<file path="src/rtl/cpu_pkg.sv">
// Shared definitions for the 16-bit five-stage CPU: opcodes, hazard FSM
// state encoding and exception codes.
package cpu_pkg;

  localparam logic [3:0] OP_ADD  = 4'h0;
  localparam logic [3:0] OP_SUB  = 4'h1;
  localparam logic [3:0] OP_AND  = 4'h2;
  localparam logic [3:0] OP_OR   = 4'h3;
  localparam logic [3:0] OP_XOR  = 4'h4;
  localparam logic [3:0] OP_SHL  = 4'h5;
  localparam logic [3:0] OP_SHR  = 4'h6;
  localparam logic [3:0] OP_MUL  = 4'h7;
  localparam logic [3:0] OP_DIV  = 4'h8;
  localparam logic [3:0] OP_ADDI = 4'h9;
  localparam logic [3:0] OP_LW   = 4'hA;
  localparam logic [3:0] OP_SW   = 4'hB;
  localparam logic [3:0] OP_BEQ  = 4'hC;
  localparam logic [3:0] OP_BNE  = 4'hD;
  localparam logic [3:0] OP_JMP  = 4'hE;
  localparam logic [3:0] OP_HALT = 4'hF;

  localparam logic [1:0] EXC_NONE     = 2'b00;
  localparam logic [1:0] EXC_OVERFLOW = 2'b01;

  typedef enum logic [1:0] {
    ST_RUN      = 2'd0,
    ST_STALL_MD = 2'd1,
    ST_HALT     = 2'd2,
    ST_EXCEPT   = 2'd3
  } hazard_state_t;

endpackage

</file>
<file path="src/rtl/stall_counter.sv">
// Loadable down-counter that times the mul/div stall; flags when it reaches one.
module stall_counter #(
  parameter int W = 2
) (
  input  logic         clock,
  input  logic         reset,
  input  logic         load,
  input  logic [W-1:0] value,
  input  logic         en,
  output logic         cnt_is_one
);

  logic [W-1:0] cnt;

  always_ff @(posedge clock or posedge reset) begin
    if (reset) begin
      cnt <= '0;
    end else if (load) begin
      cnt <= value;
    end else if (en) begin
      cnt <= cnt - W'(1);
    end
  end

  assign cnt_is_one = (cnt == W'(1));

endmodule

</file>
<file path="src/rtl/hazard_unit.sv">
// Pipeline hazard/stall controller: combinational detection plus a small FSM
// for mul/div stalls, HALT and the overflow trap (HAZARD_OVERFLOW_TRAP_EN).
module hazard_unit
  import cpu_pkg::*;
#(
  parameter int MULDIV_CYCLES = 4
) (
  input  logic       clock,
  input  logic       reset,
  input  logic [3:0] id_opcode,
  input  logic [3:0] id_rs1,
  input  logic [3:0] id_rs2,
  input  logic       id_uses_rs2,
  input  logic [3:0] ex_rd,
  input  logic       ex_mem_read,
  input  logic       ex_redirect,
  input  logic       ex_muldiv,
  input  logic       ex_overflow,
  output logic       pc_stop,
  output logic       pc_mux,
  output logic       if_id_hold,
  output logic       if_id_flush,
  output logic       id_ex_hold,
  output logic       id_ex_flush,
  output logic       ex_flush,
  output logic       ex_mem_flush,
  output logic       halted,
  output logic       exception,
  output logic [1:0] exception_code,
  output logic [1:0] state_dbg
);

  localparam int CNT_W = $clog2(MULDIV_CYCLES);

  hazard_state_t state_q, state_d;
  logic          md_done_q;
  logic          cnt_load, cnt_en, cnt_is_one;
  logic          load_use, overflow_trap;

`ifdef HAZARD_OVERFLOW_TRAP_EN
  assign overflow_trap = ex_overflow;
`else
  logic overflow_unused;
  assign overflow_unused = ex_overflow;
  assign overflow_trap   = 1'b0;
`endif

  assign load_use = ex_mem_read && (ex_rd != 4'd0) &&
                    ((ex_rd == id_rs1) || (id_uses_rs2 && (ex_rd == id_rs2)));

  stall_counter #(.W(CNT_W)) u_stall_counter (
    .clock      (clock),
    .reset      (reset),
    .load       (cnt_load),
    .value      (CNT_W'(MULDIV_CYCLES - 1)),
    .en         (cnt_en),
    .cnt_is_one (cnt_is_one)
  );

  always_ff @(posedge clock or posedge reset) begin
    if (reset) begin
      state_q   <= ST_RUN;
      md_done_q <= 1'b0;
    end else begin
      state_q   <= state_d;
      // Guards the completing mul/div for the one cycle it is still in EX.
      md_done_q <= (state_q == ST_STALL_MD) && cnt_is_one;
    end
  end

  always_comb begin
    state_d        = state_q;
    cnt_load       = 1'b0;
    cnt_en         = 1'b0;
    pc_stop        = 1'b0;
    pc_mux         = 1'b0;
    if_id_hold     = 1'b0;
    if_id_flush    = 1'b0;
    id_ex_hold     = 1'b0;
    id_ex_flush    = 1'b0;
    ex_flush       = 1'b0;
    ex_mem_flush   = 1'b0;
    halted         = 1'b0;
    exception      = 1'b0;
    exception_code = EXC_NONE;

    if (!reset) begin
      unique case (state_q)
        ST_RUN: begin
          if (overflow_trap) begin
            ex_flush    = 1'b1;
            id_ex_flush = 1'b1;
            if_id_flush = 1'b1;
            pc_stop     = 1'b1;
            state_d     = ST_EXCEPT;
          end else if (ex_redirect) begin
            pc_mux      = 1'b1;
            if_id_flush = 1'b1;
            id_ex_flush = 1'b1;
          end else if (ex_muldiv && !md_done_q) begin
            pc_stop      = 1'b1;
            if_id_hold   = 1'b1;
            id_ex_hold   = 1'b1;
            ex_mem_flush = 1'b1;
            cnt_load     = 1'b1;
            state_d      = ST_STALL_MD;
          end else if (load_use) begin
            pc_stop     = 1'b1;
            if_id_hold  = 1'b1;
            id_ex_flush = 1'b1;
          end else if (id_opcode == OP_HALT) begin
            pc_stop    = 1'b1;
            if_id_hold = 1'b1;
            state_d    = ST_HALT;
          end
        end
        ST_STALL_MD: begin
          pc_stop      = 1'b1;
          if_id_hold   = 1'b1;
          id_ex_hold   = 1'b1;
          ex_mem_flush = 1'b1;
          cnt_en       = 1'b1;
          if (cnt_is_one) begin
            state_d = ST_RUN;
          end
        end
        ST_HALT: begin
          halted      = 1'b1;
          pc_stop     = 1'b1;
          if_id_hold  = 1'b1;
          id_ex_flush = 1'b1;
        end
        ST_EXCEPT: begin
`ifdef HAZARD_OVERFLOW_TRAP_EN
          exception      = 1'b1;
          exception_code = EXC_OVERFLOW;
          pc_stop        = 1'b1;
          if_id_flush    = 1'b1;
          id_ex_flush    = 1'b1;
`else
          state_d = ST_RUN;
`endif
        end
        default: state_d = ST_RUN;
      endcase
    end
  end

  assign state_dbg = state_q;

endmodule

</file>
<file path="config.mk">
export PLATFORM = asap7
export DESIGN_NAME = hazard_unit
export DESIGN_NICKNAME = d
export VERILOG_FILES = /design/src/rtl/cpu_pkg.sv /design/src/rtl/stall_counter.sv /design/src/rtl/hazard_unit.sv
export SDC_FILE = /design/constraint.sdc
export NUM_CORES = 1
export LEC_CHECK = 0
export ABC_AREA = 1
export ABC_CLOCK_PERIOD_IN_PS = 250
export BUFFER_PORTS_ARGS = -buffer_cell BUFx3_ASAP7_75t_R
export CAP_MARGIN = 20
export CORE_AREA = 1 1 6 6.2
export CORNER = BC
export CTS_BUF_LIST = BUFx4_ASAP7_75t_R BUFx8_ASAP7_75t_R
export CTS_CLUSTER_SIZE = 24
export DETAILED_ROUTE_END_ITERATION = 10
export DIE_AREA = 0 0 7 7.2
export HOLD_SLACK_MARGIN = 2.0
export PLACE_DENSITY = 0.82
export SYNTH_ARGS = -nofsm -noshare
export SYNTH_HDL_FRONTEND = slang
export SYNTH_HIERARCHICAL = 1
export SYNTH_MINIMUM_KEEP_SIZE = 0
export SYNTH_SLANG_ARGS = --single-unit
</file>
<file path="constraint.sdc">
# times in ps, capacitances in fF
create_clock -name clock -period 250 [get_ports clock]
set_clock_uncertainty 15 [all_clocks]
set_input_delay 50 -clock clock [delete_from_list [all_inputs] [get_ports clock]]
set_output_delay 50 -clock clock [all_outputs]
set_load 5 [all_outputs]
</file>
<file path="asap7_excerpts/config.mk">
# From asap7/config.mk (excerpt)
# The design's config.mk overrides what is set with ?=.
export DONT_USE_CELLS          = *x1p*_ASAP7* *xp*_ASAP7*
export DONT_USE_CELLS          += SDF* ICG*
export PLACE_DENSITY ?= 0.60
export MIN_ROUTING_LAYER       ?= M2
export MIN_CLK_ROUTING_LAYER   ?= M4
export MAX_ROUTING_LAYER       ?= M7
</file>
<file path="asap7_excerpts/tech.lef">
# From asap7/lef/asap7_tech_1x_201209.lef (excerpt)
LAYER M2
  TYPE ROUTING ;
  DIRECTION HORIZONTAL ;
  WIDTH 0.018 ;
  PITCH 0.045 0.036 ;
END M2
LAYER M3
  TYPE ROUTING ;
  DIRECTION VERTICAL ;
  PITCH 0.036 ;
  WIDTH 0.018 ;
END M3
LAYER M4
  TYPE ROUTING ;
  DIRECTION HORIZONTAL ;
  PITCH 0.048 ;
  WIDTH 0.024 ;
END M4
LAYER M5
  TYPE ROUTING ;
  DIRECTION VERTICAL ;
  PITCH 0.048 ;
  WIDTH 0.024 ;
END M5
LAYER M6
  TYPE ROUTING ;
  DIRECTION HORIZONTAL ;
  PITCH 0.064 ;
  WIDTH 0.032 ;
END M6
LAYER M7
  TYPE ROUTING ;
  DIRECTION VERTICAL ;
  PITCH 0.064 ;
  WIDTH 0.032 ;
  TYPE ROUTING ;
  DIRECTION VERTICAL ;
END M7
# From asap7/lef/asap7sc7p5t_28_R_1x_220121a.lef (excerpt)
SITE asap7sc7p5t
  CLASS CORE ;
  SIZE 0.054 BY 0.270 ;
END asap7sc7p5t
</file>
<file path="asap7_excerpts/setRC.tcl">
# From asap7/setRC.tcl (excerpt)
# Resistance in kohm and capacitance in fF, per um of wire. Final timing uses extracted values instead.
set_layer_rc -layer M2 -resistance 4.62311E-02 -capacitance 1.84542E-01
set_layer_rc -layer M3 -resistance 3.63251E-02 -capacitance 1.53955E-01
set_layer_rc -layer M4 -resistance 2.03083E-02 -capacitance 1.89434E-01
set_layer_rc -layer M5 -resistance 1.93005E-02 -capacitance 1.71593E-01
set_layer_rc -layer M6 -resistance 1.18619E-02 -capacitance 1.76146E-01
set_layer_rc -layer M7 -resistance 1.25311E-02 -capacitance 1.47030E-01
set_wire_rc -signal -resistance 3.23151E-02 -capacitance 1.73323E-01
set_wire_rc -clock -resistance 5.13971E-02 -capacitance 1.44549E-01
</file>
<file path="asap7_excerpts/cells.lib">
/* Excerpt of the cell library that the flow read, with its values unchanged. Cells: for some kinds
   of gate, the type with the most total area after synthesis of run 1. Some cells of the worst
   setup path after layout of run 1 are included. Some of that path's arcs have their delay table,
   with only the index points near the path's slews and loads. All files have the units and
   conditions of the first. Everything else is left out. */
/* asap7/lib/NLDM/asap7sc7p5t_AO_RVT_FF_nldm_211120.lib.gz */
library (asap7sc7p5t_AO_RVT_FF_nldm_211120) {
  delay_model : table_lookup;
  capacitive_load_unit (1,ff);
  leakage_power_unit : "1pW";
  time_unit : "1ps";
  voltage_unit : "1V";
  input_threshold_pct_fall : 50;
  input_threshold_pct_rise : 50;
  nom_temperature : 0;
  nom_voltage : 0.77;
  output_threshold_pct_fall : 50;
  output_threshold_pct_rise : 50;
  slew_lower_threshold_pct_fall : 10;
  slew_lower_threshold_pct_rise : 10;
  slew_upper_threshold_pct_fall : 90;
  slew_upper_threshold_pct_rise : 90;
  operating_conditions (PVT_0P77V_0C) {
    process : 1;
    temperature : 0;
    voltage : 0.77;
  }
  lu_table_template (delay_template_7x7_x1) {
    variable_1 : input_net_transition;
    variable_2 : total_output_net_capacitance;
  }
  cell (AOI21x1_ASAP7_75t_R) {
    area : 0.11664;
    pin (Y) {
      direction : output;
      function : "(!A1 * !B) + (!A2 * !B)";
      timing () {
        related_pin : "A1";
        timing_sense : negative_unate;
        timing_type : combinational;
        cell_rise (delay_template_7x7_x1) {
          index_1 ("5, 10");
          index_2 ("1.44, 2.88");
          values ( \
            "8.97875, 12.7661", \
            "10.0689, 13.8955" \
          );
        }
      }
    }
    pin (A1) {
      direction : input;
      capacitance : 1.23979;
    }
    pin (A2) {
      direction : input;
      capacitance : 1.08977;
    }
    pin (B) {
      direction : input;
      capacitance : 1.24162;
    }
  }
}
/* asap7/lib/NLDM/asap7sc7p5t_INVBUF_RVT_FF_nldm_220122.lib.gz */
library (asap7sc7p5t_INVBUF_RVT_FF_nldm_211120) {
  lu_table_template (delay_template_7x7_x1) {
    variable_1 : input_net_transition;
    variable_2 : total_output_net_capacitance;
  }
  cell (BUFx3_ASAP7_75t_R) {
    area : 0.08748;
    pin (Y) {
      direction : output;
      function : "A";
      timing () {
        related_pin : "A";
        timing_sense : positive_unate;
        timing_type : combinational;
        cell_rise (delay_template_7x7_x1) {
          index_1 ("10, 20, 40");
          index_2 ("1.44, 2.88, 5.76, 11.52");
          values ( \
            "13.1278, 14.7776, 17.6644, 22.9715", \
            "15.8255, 17.495, 20.3944, 25.6585", \
            "19.397, 21.1285, 24.0605, 29.4169" \
          );
        }
      }
    }
    pin (A) {
      direction : input;
      capacitance : 0.693513;
    }
  }
  cell (INVx8_ASAP7_75t_R) {
    area : 0.1458;
    pin (Y) {
      direction : output;
      function : "!A";
      timing () {
        related_pin : "A";
        timing_sense : negative_unate;
        timing_type : combinational;
        cell_rise (delay_template_7x7_x1) {
          index_1 ("20, 40, 80");
          index_2 ("5.76, 11.52");
          values ( \
            "8.6711, 11.6708", \
            "11.428, 15.3896", \
            "15.2648, 20.6938" \
          );
        }
      }
    }
    pin (A) {
      direction : input;
      capacitance : 5.12139;
    }
  }
}
/* asap7/lib/NLDM/asap7sc7p5t_OA_RVT_FF_nldm_211120.lib.gz */
library (asap7sc7p5t_OA_RVT_FF_nldm_211120) {
  cell (OAI21x1_ASAP7_75t_R) {
    area : 0.11664;
    leakage_power () {
      value : 91.5746;
    }
    pin (Y) {
      direction : output;
      function : "(!A1 * !A2) + (!B)";
    }
    pin (A1) {
      direction : input;
      capacitance : 1.23921;
    }
    pin (A2) {
      direction : input;
      capacitance : 1.07892;
    }
    pin (B) {
      direction : input;
      capacitance : 1.37889;
    }
  }
}
/* asap7/lib/NLDM/asap7sc7p5t_SIMPLE_RVT_FF_nldm_211120.lib.gz */
library (asap7sc7p5t_SIMPLE_RVT_FF_nldm_250407) {
  lu_table_template (delay_template_7x7) {
    variable_1 : input_net_transition;
    variable_2 : total_output_net_capacitance;
  }
  cell (AND2x2_ASAP7_75t_R) {
    area : 0.08748;
    pin (Y) {
      direction : output;
      function : "(A * B)";
      timing () {
        related_pin : "A";
        timing_sense : positive_unate;
        timing_type : combinational;
        cell_fall (delay_template_7x7) {
          index_1 ("20, 40");
          index_2 ("1.44, 2.88");
          values ( \
            "19.8157, 22.0731", \
            "25.0816, 27.4386" \
          );
        }
      }
    }
    pin (A) {
      direction : input;
      capacitance : 0.565527;
    }
    pin (B) {
      direction : input;
      capacitance : 0.577011;
    }
  }
  cell (NAND2x1_ASAP7_75t_R) {
    area : 0.08748;
    cell_leakage_power : 73.0228;
    leakage_power () {
      value : 73.0228;
    }
    pin (Y) {
      direction : output;
      function : "(!A) + (!B)";
      timing () {
        related_pin : "B";
        timing_sense : negative_unate;
        timing_type : combinational;
        cell_fall (delay_template_7x7) {
          index_1 ("10, 20, 40");
          index_2 ("2.88, 5.76, 11.52");
          values ( \
            "11.0664, 16.9149, 28.5445", \
            "13.8238, 19.9753, 31.6101", \
            "17.3905, 25.3686, 37.7962" \
          );
        }
      }
    }
    pin (A) {
      direction : input;
      capacitance : 1.07898;
    }
    pin (B) {
      direction : input;
      capacitance : 1.08055;
    }
  }
  cell (NOR2x1_ASAP7_75t_R) {
    area : 0.08748;
    cell_leakage_power : 45.8729;
    leakage_power () {
      value : 45.8729;
    }
    pin (Y) {
      direction : output;
      function : "(!A * !B)";
    }
    pin (A) {
      direction : input;
      capacitance : 1.08944;
    }
    pin (B) {
      direction : input;
      capacitance : 1.10419;
    }
  }
  cell (XOR2x2_ASAP7_75t_R) {
    area : 0.16038;
    cell_leakage_power : 157.72;
    leakage_power () {
      value : 157.72;
    }
    pin (Y) {
      direction : output;
      function : "(A * !B) + (!A * B)";
    }
    pin (A) {
      direction : input;
      capacitance : 0.995826;
    }
    pin (B) {
      direction : input;
      capacitance : 1.08174;
    }
  }
}
/* asap7/lib/NLDM/asap7sc7p5t_SEQ_RVT_FF_nldm_220123.lib */
library (asap7sc7p5t_SEQ_RVT_FF_nldm_220123) {
  lu_table_template (delay_template_7x7) {
    variable_1 : input_net_transition;
    variable_2 : total_output_net_capacitance;
  }
  cell (DFFASRHQNx1_ASAP7_75t_R) {
    area : 0.37908;
    leakage_power () {
      value : 190.671;
    }
    pin (QN) {
      direction : output;
      function : "IQN";
      timing () {
        related_pin : "CLK";
        timing_sense : non_unate;
        timing_type : rising_edge;
        cell_fall (delay_template_7x7) {
          index_1 ("5, 10");
          index_2 ("5.76, 11.52, 23.04");
          values ( \
            "56.3899, 71.9257, 99.6584", \
            "57.9249, 73.4601, 101.169" \
          );
        }
      }
    }
    pin (CLK) {
      direction : input;
      capacitance : 0.503152;
    }
    pin (D) {
      direction : input;
      capacitance : 0.623429;
    }
    pin (RESETN) {
      direction : input;
      capacitance : 0.802909;
    }
    pin (SETN) {
      direction : input;
      capacitance : 1.16446;
    }
    ff (IQN,IQNN) {
      clear : "!SETN";
      clocked_on : "CLK";
      next_state : "!D";
      preset : "!RESETN";
    }
  }
}
</file>
; Use of the excerpt's cells after synthesis of run 1
[synth_cells_by_type]
columns = lib_cell, count, area_um2
row1 = DFFASRHQNx1, 5, 1.895
row2 = XOR2x2, 7, 1.123
row3 = NOR2x1, 11, 0.962
row4 = OAI21x1, 7, 0.816
row5 = NAND2x1, 9, 0.787
row6 = AOI21x1, 5, 0.583
row7 = AND2x2, 5, 0.437
row8 = INVx8, 1, 0.146
row9 = BUFx3, 1, 0.087
row10 = types not in the excerpt (19), 40, 3.835
row11 = all cells, 91, 10.673

; Worst setup path after layout of run 1, arc by arc
; Loads are pin plus wire capacitance. Wire resistance can move a delay away from a plain table lookup.
[layout_path_start]
path_kind = register to output
launch_clock_arrival_ps = 32.9
[layout_arcs]
columns = lib_cell, pins, edges, wire_delay_in_ps, in_slew_ps, load_cap_fF, arc_delay_ps
row1 = DFFASRHQNx1, CLK -> QN, rise -> fall, 0.0, 7.9, 10.83, 70.2
row2 = INVx8, A -> Y, fall -> rise, 1.5, 68.2, 3.66, 12.3
row3 = NAND2x1, B -> Y, rise -> fall, 0.3, 15.0, 3.03, 12.7
row4 = AND2x2, A -> Y, fall -> fall, 0.1, 22.6, 1.34, 20.3
row5 = AOI21x1, A1 -> Y, fall -> rise, 0.1, 7.3, 1.58, 9.8
row6 = BUFx3, A -> Y, rise -> rise, 0.1, 16.7, 5.29, 18.7
[layout_capture]
arrival_ps = 179.6
t_required_ps = 185.0
path_slack_ps = 5.4

==> summary.md, run 1 <==
| Metric | Value |
|---|---|
| Outcome | `finished, final reports clean` |
| Top cells by area, synth | `DFFASRHQNx1 (18%), XOR2x2 (11%), NOR2x1 (9.0%), OAI21x1 (7.7%), NAND2x1 (7.4%)` |
| Max Slew Vio Count | `0` |
| CTS Buf Count | `3` |
| Via count of the routed design | `758` |
| Setup TNS | `0 ps` |
| Area grow syn2layout | `35.1%` |
| XOR/XNOR share of the synthesized area | `between 10% and 20%` |
| Reg clk slew, reported paths | `8 ps` |
| Post-synth top cells | `NOR2x1 (11), INVx1 (9), NAND2x1 (9)` |
| Reg2Reg Depth | `6` |
| Storage cell area | `1.90 µm²` |
| Nets | `150` |
| DP Wirelength | `179 µm` |
| Register-to-Register Setup Slack | `45 ps` |
| Max Clk Rate | `4090 MHz` |
| Setup violators final | `0` |
| Startpoint types | `flop` |
| # fillers | `144` |
| GRT Total Usage | `5.11%` |
| Clock buffer depth | `2` |
| FF-to-FF Start | `state_dbg[0]` |
| RSZ-0062 raised after global routing | `false` |
| Maxcap violations | `0` |
| Vias per cell | `about 4.7` |
| Cell taking the most area after synthesis | `DFFASRHQNx1` |
| Slowest cell delay on critical path | `70 ps` |
| Largest net degree at the start of global routing | `7` |
| Min Tclk post-route | `245 ps` |
| Count leader, synth | `NOR2x1` |
| First-pass GRT wire length | `approximately 340 µm` |
| Most used DFF post-synth | `DFFASRHQNx1` |
| Slew of the pin with the lowest slew margin | `76.5 ps` |
| IO Pins | `37` |
| Post-synthesis simple-gate area fraction | `38.3%` |
| Leakage | `between 8 and 9 nW` |
| Routability congestion estimate from global placement | `0.480` |
| Cells after Synth | `91` |
| Period Utilization, post-route | `97.8%` |
| DRT Pass-1 Iters | `2` |
| Residual DRC | `0` |
| Post-route ant nets | `0` |
| Starting Density | `44.2%` |
| Final Hold Fails | `0` |
| Crit path cell chain | `INVx8 > NAND2x1 > AND2x2 > AOI21x1 > BUFx3` |
| CP required | `approximately 190 ps` |
| CTS tree | `done` |
| DP Area | `approximately 14 µm²` |
| Largest family of logic cells by synthesized area | `simple AND/OR/NAND/NOR gates` |
| Register bit total from synthesis | `5` |
| CTS root buffer | `BUFx4` |
| Sequential area share after synthesis | `17.8%` |
| Hold buffers post-CTS | `0` |
| Fraction of layout instances using a drive strength above 1 | `about half` |
| Tot Pwr | `0.368 mW` |
| Worst VDD drop | `8.80 mV` |
| Area occupied by multi-input gates | `6.95 µm²` |
| CTS Sinks | `5` |
| # resized after CTS | `0` |
| Core box area | `around 24 µm²` |
| Dpl ws | `between 20 and 25 ps` |
| Worst Setup Path Type | `reg -> out` |
| Synthesized area | `10.7 µm²` |
| Die height | `between 7 and 8 µm` |
| Worst Path Arrival | `roughly 180 ps` |
| P per Cell Area | `about 26000 nW/µm²` |
| Total gr overflow | `0` |
| Inst Count DP | `158` |
| Final worst setup slack | `5.43 ps` |
| Worst-skew pair later-pin latency | `between 30 and 40 ps` |
| Design Area, Final | `14.4 µm²` |
| Syn Area/Cell | `0.117 µm²` |
| Critical path fanouts, max | `6` |
| Post-synth top area share | `17.8%` |
| Post-synthesis adder-cell area fraction | `0%` |
| CP max stage cell | `DFFASRHQNx1` |
| First DRT Iteration DRCs | `17` |
| Layout Utilization | `59.7%` |
| Worst reg2reg path endpoint | `u_stall_counter/cnt[0]` |
| Die X | `7 µm` |
| Compound-Gate Fraction of Synth Area | `14.9%` |
| Antenna Diode Count | `0` |
| CP Launch Point | `state_dbg[0]` |
| Post-CTS setup buffers | `0` |
| Final cell count without fillers | `162` |
| Die area | `50.4 µm²` |
| Final WL | `185 µm` |
| Vias in the first global route | `roughly 830` |
| # rows | `18` |
| Wirelength per Cell | `approximately 1.1 µm` |
| Worst Setup End Kind | `primary output` |
| Min Hold Slack | `6.43 ps` |
| Fraction of registers with async set/reset | `100%` |
| Worst hold path type | `in -> async` |
| Post-synthesis cell type count | `28` |
| Max-slew headroom | `76.1%` |
| H-tree levels | `1` |
| IO Port Bufs | `31` |
| Yosys warns | `33` |
power by group:
| group | switching, mW | internal, mW |
|---|---|---|
| clock network | 0.0117 | 0.0377 |
| logic | 0.134 | 0.105 |
| registers | 0.0321 | 0.0473 |
routing by layer:
layer,routed length (µm),GRT usage [%]
M7,0,0
M6,0,0
M5,8,2.33
M4,21,2.21
M3,91,10.7
M2,64,9.72
logic make-up after synthesis:
logic type | count (synthesis)
DFF | 5
xor gates and xnor gates | 8
other | 3
buffers and inverters | 22
and+or+nand+nor | 39
AOI/OAI and AO/OA | 14
area by class of cell:
class                   instances  area share (%)
repair buffers                 32            19.4
tie cells                      11            3.34
inverters                      13            5.76
well taps                      36            7.28
multi-input cells              61            48.2
flip-flops and latches          5            13.1
clock buffers                   4            2.83
cell usage in the layout, fill, tap and decap left out:
| master | synthesis | layout |
|---|---|---|
| AND2x2 | 5 | 5 |
| AND3x1 | 5 | 5 |
| AND3x4 | 1 | 1 |
| AND4x2 | 1 | 1 |
| AO21x1 | 1 | 1 |
| AO21x2 | 1 | 1 |
| AOI21x1 | 5 | 5 |
| BUFx3 | 1 | 32 |
| BUFx4 | 0 | 4 |
| DFFASRHQNx1 | 5 | 5 |
| INVx1 | 9 | 9 |
| INVx3 | 1 | 1 |
| INVx5 | 1 | 1 |
| INVx6 | 1 | 1 |
| INVx8 | 1 | 1 |
| NAND2x1 | 9 | 9 |
| NAND2x2 | 2 | 2 |
| NAND3x1 | 1 | 1 |
| NOR2x1 | 11 | 11 |
| NOR2x2 | 2 | 2 |
| NOR3x2 | 1 | 1 |
| OAI21x1 | 7 | 7 |
| OR4x1 | 1 | 1 |
| TIEHIx1 | 2 | 7 |
| TIELOx1 | 1 | 4 |
| XNOR2x2 | 1 | 1 |
| XOR2x2 | 7 | 7 |
worst max-delay path, delay by kind of cell (launching register included):
family	cells	cell delay, ps
DFF	1	70
and+or+nand+nor	2	33
buffers and inverters	2	31
AOI/OAI and AO/OA	1	10
registers in the layout, indices dropped and copies added (netlist names):
signal / count
md_done_q: 1
state_dbg: 2
u_stall_counter/cnt: 2
how the worst max path moves through the flow:
stage / endpoint / cells after the start
finish: if_id_hold / 5
global route: if_id_hold / 5
CTS: if_id_hold / 5
detailed placement: if_id_hold / 8
global placement: pc_stop / 8
floorplan: pc_stop / 7
(Power assumes the default switching activity.)
==> run 2, diff against run 1 <==
BUFFER_PORTS_ARGS = unset   (was -buffer_cell BUFx3_ASAP7_75t_R)
DONT_BUFFER_PORTS = 1   (was unset)
PLACE_DENSITY = 0.69   (was 0.82)
==> run 2 against run 1 <==
  * Flip-flop and latch count unchanged
  * Register-to-register slack about the same
  * Wire length down 9.7%
  * Global-route usage down 0.87 points
  * Combinational power down 10%
  * Utilization down 10 points
  * First-iteration DRC count down 53%
  * Final area down 17%
  * Highest routed layer unchanged
==> summary.md, run 2 (same netlist as run 1, synthesis figures left out) <==
| Metric | Value |
|---|---|
| Core box area | `24.1 µm² (unchanged)` |
| Commonest non-fill, non-tap cell in the layout | `NOR2x1` |
| H-tree levels | `1 (unchanged)` |
| First DRT Iteration DRCs | `8 (-9)` |
| Startpoint types | `flop` |
| Leakage | `6.86 nW (-22%)` |
| First-pass GRT wire length | `285 µm (-15%)` |
| DRT Pass-1 Iters | `2 (unchanged)` |
| Fraction of layout instances using a drive strength above 1 | `33.0% (-15 points)` |
| Die X | `7 µm (unchanged)` |
| Setup TNS | `0 ps (unchanged)` |
| # rows | `18 (unchanged)` |
| Nets | `121 (-19%)` |
| DP Area | `11.3 µm² (-19%)` |
| Largest net degree at the start of global routing | `7 (unchanged)` |
| Slowest cell delay on critical path | `61 ps (-10 ps)` |
| Slew of the pin with the lowest slew margin | `66.6 ps (-9.87 ps)` |
| Setup violators final | `0 (unchanged)` |
| Worst Setup Path Type | `reg -> out` |
| Maxcap violations | `0 (unchanged)` |
| Die area | `50.4 µm² (unchanged)` |
| Antenna Diode Count | `0 (unchanged)` |
| IO Port Bufs | `0 (-100%)` |
| Worst VDD drop | `7.62 mV (-13%)` |
| Routability congestion estimate from global placement | `0.458 (-4.6%)` |
| Max-slew headroom | `79.2% (+3.1 points)` |
| Storage cell area | `1.90 µm² (unchanged)` |
| Register-to-Register Setup Slack | `45 ps (about the same)` |
| Most frequent cells in the layout | `NOR2x1 (11), NAND2x1 (9), INVx1 (9)` |
| # resized after CTS | `0 (unchanged)` |
| Total gr overflow | `0 (unchanged)` |
| CTS tree | `done` |
| Crit path cell chain | `INVx6 > NOR2x1 > OAI21x1 > AOI21x1` |
| Max Slew Vio Count | `0 (unchanged)` |
| Period Utilization, post-route | `97.7% (-0.16 points)` |
| Residual DRC | `0 (unchanged)` |
| Max Clk Rate | `4100 MHz (+0.17%)` |
| RSZ-0062 raised after global routing | `false` |
| Area grow syn2layout | `11.7%` |
| Post-route ant nets | `0 (unchanged)` |
| Die height | `7.20 µm (unchanged)` |
| CTS root buffer | `BUFx4` |
| Final worst setup slack | `5.83 ps (+0.404 ps)` |
| IO Pins | `37 (unchanged)` |
| Min Tclk post-route | `244 ps (-0.404 ps)` |
| Worst Path Arrival | `179 ps (about the same)` |
| Final WL | `167 µm (-9.7%)` |
| Via count of the routed design | `660 (-13%)` |
| # fillers | `132 (-8.3%)` |
| Reg clk slew, reported paths | `9 ps (about the same)` |
| Worst hold path type | `in -> async` |
| P per Cell Area | `27900 nW/µm² (+9.3%)` |
| Wirelength per Cell | `1.26 µm (+10%)` |
| Worst-skew pair later-pin latency | `34 ps (about the same)` |
| Worst Setup End Kind | `primary output` |
| Dpl ws | `34.1 ps (+13.2 ps)` |
| Vias per cell | `4.96 (+6.1%)` |
| CTS Sinks | `5 (unchanged)` |
| Vias in the first global route | `750 (-9.9%)` |
| Area occupied by multi-input gates | `6.95 µm² (unchanged)` |
| GRT Total Usage | `4.24% (-0.87 points)` |
| Design Area, Final | `11.9 µm² (-17%)` |
| CP required | `185 ps (about the same)` |
| Clock buffer depth | `2 (unchanged)` |
| CTS Buf Count | `3 (unchanged)` |
| CP max stage cell | `DFFASRHQNx1` |
| Critical path fanouts, max | `5 (-1)` |
| Starting Density | `44.2% (unchanged)` |
| DP Wirelength | `154 µm (-14%)` |
| Outcome | `finished, final reports clean` |
| Final Hold Fails | `0 (unchanged)` |
-- run 2: cell types whose count changed in the layout (fill, tap and decap cells not counted), sizes merged --
cell | before | now
BUF | 36 | 7
-- run 2: repair_timing --
item	CTS	global route
hold buffers	1	0
setup buffers	1	0
endpoints found under the hold margin	5	0
endpoints found under the setup margin	4	0
-- run 2: power by group --
| part | total [mW] | switching [mW] | internal (mW) |
|---|---|---|---|
| Clock | 0.0511 | 0.0134 | 0.0378 |
| Sequential | 0.0681 | 0.0210 | 0.0472 |
| Combinational | 0.214 | 0.136 | 0.0779 |
-- run 2: critical path, delay by kind of cell (launching register included) --
family          cells  cell delay [ps]
simple gates        1               19
buf+inv             1               17
flops               1               61
compound gates      2               46
-- run 2: stage by stage --
step | hold slack (ps) | cells | utilization, % | power [mW]
finish | 3.18 | 133 | 49.4 | 0.333
global route | 3.76 | 133 | 49.4 | 0.345
CTS | 3.35 | 133 | 49.4 | 0.336
detailed placement | 23.7 | 127 | 46.8 | 0.276
global placement | 23.4 | 127 | 46.8 | 0.274
floorplan | 21.9 | 99 | - | 0.282
-- run 2: area by class of cell --
class	instances	area share (%)
multi-input combinational	61	58.3
tap	36	8.80
clock buffer	4	3.42
tie	11	4.03
inverter	13	6.97
sequential	5	15.9
timing repair buffer	3	2.57
-- run 2: worst paths after layout --
| path | start | end | depth (start not counted) |
|---|---|---|---|
| worst max-delay path | state_dbg[1] | pc_stop | 4 |
| worst min-delay path | reset | u_stall_counter/cnt[0] | 2 |
| worst max register to register | state_dbg[1] | u_stall_counter/cnt[0] | 7 |
| worst min register to register | state_dbg[1] | state_dbg[1] | 1 |
| max in group asynchronous | reset | state_dbg[1] | 2 |
| min in group clock | ex_mem_read | state_dbg[1] | 3 |
-- run 2: routing by layer --
layer	routed length (µm)	GRT usage, %	vias up
M2	55	8.09	320
M6	0	0	0
M5	13	1.81	0
M7	0	0	-
M3	74	8.35	48
M1	-	-	273
M4	23	2.62	19
==> run 3, diff against run 2 <==
ABC_CLOCK_PERIOD_IN_PS = 230   (was 250)
clock period = 230 ps   (was 250 ps; I/O delays follow)
==> run 3 against run 2 <==
  * Utilization up 2.5 points
  * Clock power rose by 6.5%
  * Final cell count up 4.5%
  * Die area stayed put
  * Combinational power increased by 23%
  * Critical path depth up 1
  * First-iteration DRC count down 100%
  * Critical endpoint is now id_ex_hold
==> summary.md, run 3 (same netlist as run 1, synthesis figures left out) <==
| Metric | Value |
|---|---|
| CTS Sinks | `5 (unchanged)` |
| Area grow syn2layout | `17.5%` |
| FF-to-FF Start | `state_dbg[0]` |
| Min Tclk post-route | `223 ps` |
| Commonest non-fill, non-tap cell in the layout | `NOR2x1` |
| # fillers | `148 (+12%)` |
| Max Slew Vio Count | `0 (unchanged)` |
| CTS Buf Count | `3 (unchanged)` |
| Maxcap violations | `0 (unchanged)` |
| DP Wirelength | `154 µm (unchanged)` |
| Die X | `7 µm (unchanged)` |
| M2 wire length | `55 µm (unchanged)` |
| Clock buffer depth | `2 (unchanged)` |
| RSZ-0062 raised after global routing | `false` |
| DR WL M4 | `22 µm (-4.3%)` |
| GRT Total Usage | `4.24% (unchanged)` |
| Worst Path Arrival | `162 ps (-17 ps)` |
| Total gr overflow | `0 (unchanged)` |
| Layout Utilization | `51.9% (+2.5 points)` |
| DRT Pass-1 Iters | `1 (-1)` |
| Worst Setup End Kind | `primary output` |
| Min Hold Slack | `10.5 ps (+7.32 ps)` |
| Hold Startpoint | `ex_mem_read` |
| Worst Setup Path Type | `reg -> out` |
| Inst Count DP | `129 (+1.6%)` |
| Vias in the first global route | `697 (-7.1%)` |
| Max-slew headroom | `79.2% (about the same)` |
| # rows | `18 (unchanged)` |
| Worst VDD drop | `8.02 mV (+5.2%)` |
| H-tree levels | `1 (unchanged)` |
| Critical path fanouts, max | `5 (unchanged)` |
| Startpoint types | `flop` |
| Design Area, Final | `12.5 µm² (+5.1%)` |
| Most frequent cells in the layout | `NOR2x1 (11), NAND2x1 (9), INVx1 (9)` |
| Via count of the routed design | `671 (+1.7%)` |
| Die height | `7.20 µm (unchanged)` |
| Final cell count without fillers | `139 (+4.5%)` |
| Register-to-Register Setup Slack | `31 ps (-14 ps)` |
| Final Hold Fails | `0 (unchanged)` |
| IO Port Bufs | `0 (unchanged)` |
| CP Launch Point | `state_dbg[0]` |
| First DRT Iteration DRCs | `0 (-8)` |
| DP Area | `11.5 µm² (+2.1%)` |
| Routability congestion estimate from global placement | `0.457 (-0.15%)` |
| Post-route ant nets | `0 (unchanged)` |
| Worst-skew pair later-pin latency | `33 ps (about the same)` |
| Core box area | `24.1 µm² (unchanged)` |
| CTS tree | `done` |
| Wirelength per Cell | `1.22 µm (-3.2%)` |
| CTS root buffer | `BUFx4` |
| Final WL | `169 µm (+1.2%)` |
| IO Pins | `37 (unchanged)` |
| Residual DRC | `0 (unchanged)` |
| Die area | `50.4 µm² (unchanged)` |
| First-pass GRT wire length | `279 µm (-2.1%)` |
| Starting Density | `44.2% (unchanged)` |
| Outcome | `finished, final reports clean` |
| Fraction of layout instances using a drive strength above 1 | `36.9% (+3.9 points)` |
| Setup TNS | `0 ps (unchanged)` |
| Area occupied by multi-input gates | `6.95 µm² (unchanged)` |
| P per Cell Area | `30700 nW/µm² (+9.9%)` |
| Period Utilization, post-route | `96.9%` |
| Slew of the pin with the lowest slew margin | `66.4 ps (-0.192 ps)` |
| Setup violators final | `0 (unchanged)` |
| M3 wire length | `78 µm (+5.4%)` |
| Storage cell area | `1.90 µm² (unchanged)` |
| CP required | `169 ps (-16 ps)` |
| Crit path cell chain | `BUFx6f > INVx8 > AO21x2 > AND3x1 > BUFx3` |
| CP max stage cell | `DFFASRHQNx1` |
| Largest net degree at the start of global routing | `8 (+1)` |
| Reg clk slew, reported paths | `8 ps (about the same)` |
| Antenna Diode Count | `0 (unchanged)` |
| Max Clk Rate | `4490 MHz` |
| Leakage | `7.36 nW (+7.3%)` |
| Nets | `127 (+5.0%)` |
| Slowest cell delay on critical path | `41 ps (-20 ps)` |
| Vias per cell | `4.83 (-2.7%)` |
| Worst hold path type | `in -> reg` |
[run 3: cell types whose count changed in the layout (fill, tap and decap cells not counted), sizes merged]
cell,change
BUF,+6
[run 3: power breakdown]
| group | internal, mW | switching, mW |
|---|---|---|
| registers | 0.0513 | 0.0150 |
| clock network | 0.0410 | 0.0133 |
| logic | 0.105 | 0.160 |
| total | 0.197 | 0.188 |
[run 3: through the flow]
step	power [mW]	setup slack [ps]
floorplan	0.307	12.6
global route	0.399	1.51
detailed placement	0.308	24.0
CTS	0.379	1.95
global placement	0.306	24.8
finish	0.385	7.16
[run 3: worst max-delay path, delay by kind of cell (launching register included)]
family	cells	cell delay, ps
flip-flops	1	41
AO/OA/AOI/OAI	1	18
buffers and inverters	3	48
AND/OR/NAND/NOR	1	19
[run 3: area by class of cell]
cell class / count / share of cell area, %
multi-input cells: 61 / 55.5
flip-flops and latches: 5 / 15.1
well taps: 36 / 8.37
repair buffers: 9 / 7.33
inverters: 13 / 6.63
tie cells: 11 / 3.84
clock buffers: 4 / 3.26
[run 3: what timing repair did]
action                                 4_1_cts  5_1_grt
setup buffers                                2        1
hold buffers                                 3        0
gates resized for setup                      0        2
setup endpoints to repair                    4        4
endpoints found under the hold margin        5        0
[run 3: routing by layer]
| metal | share of wire, % | global-route usage, % | vias up |
|---|---|---|---|
| M3 | 46 | 8.73 | 49 |
| M4 | 13 | 3.20 | 16 |
| M7 | 0 | 0 | - |
| M2 | 33 | 7.73 | 321 |
| M6 | 0 | 0 | 0 |
| M1 | - | - | 285 |
| M5 | 7.1 | 1.12 | 0 |
[run 3: worst paths after layout]
kind | to | depth (start not counted)
max | id_ex_hold | 5
min | state_dbg[1] | 3
max reg2reg | u_stall_counter/cnt[0] | 8
min reg2reg | u_stall_counter/cnt[1] | 3
max in group asynchronous | u_stall_counter/cnt[1] | 4
min in group asynchronous | md_done_q | 3
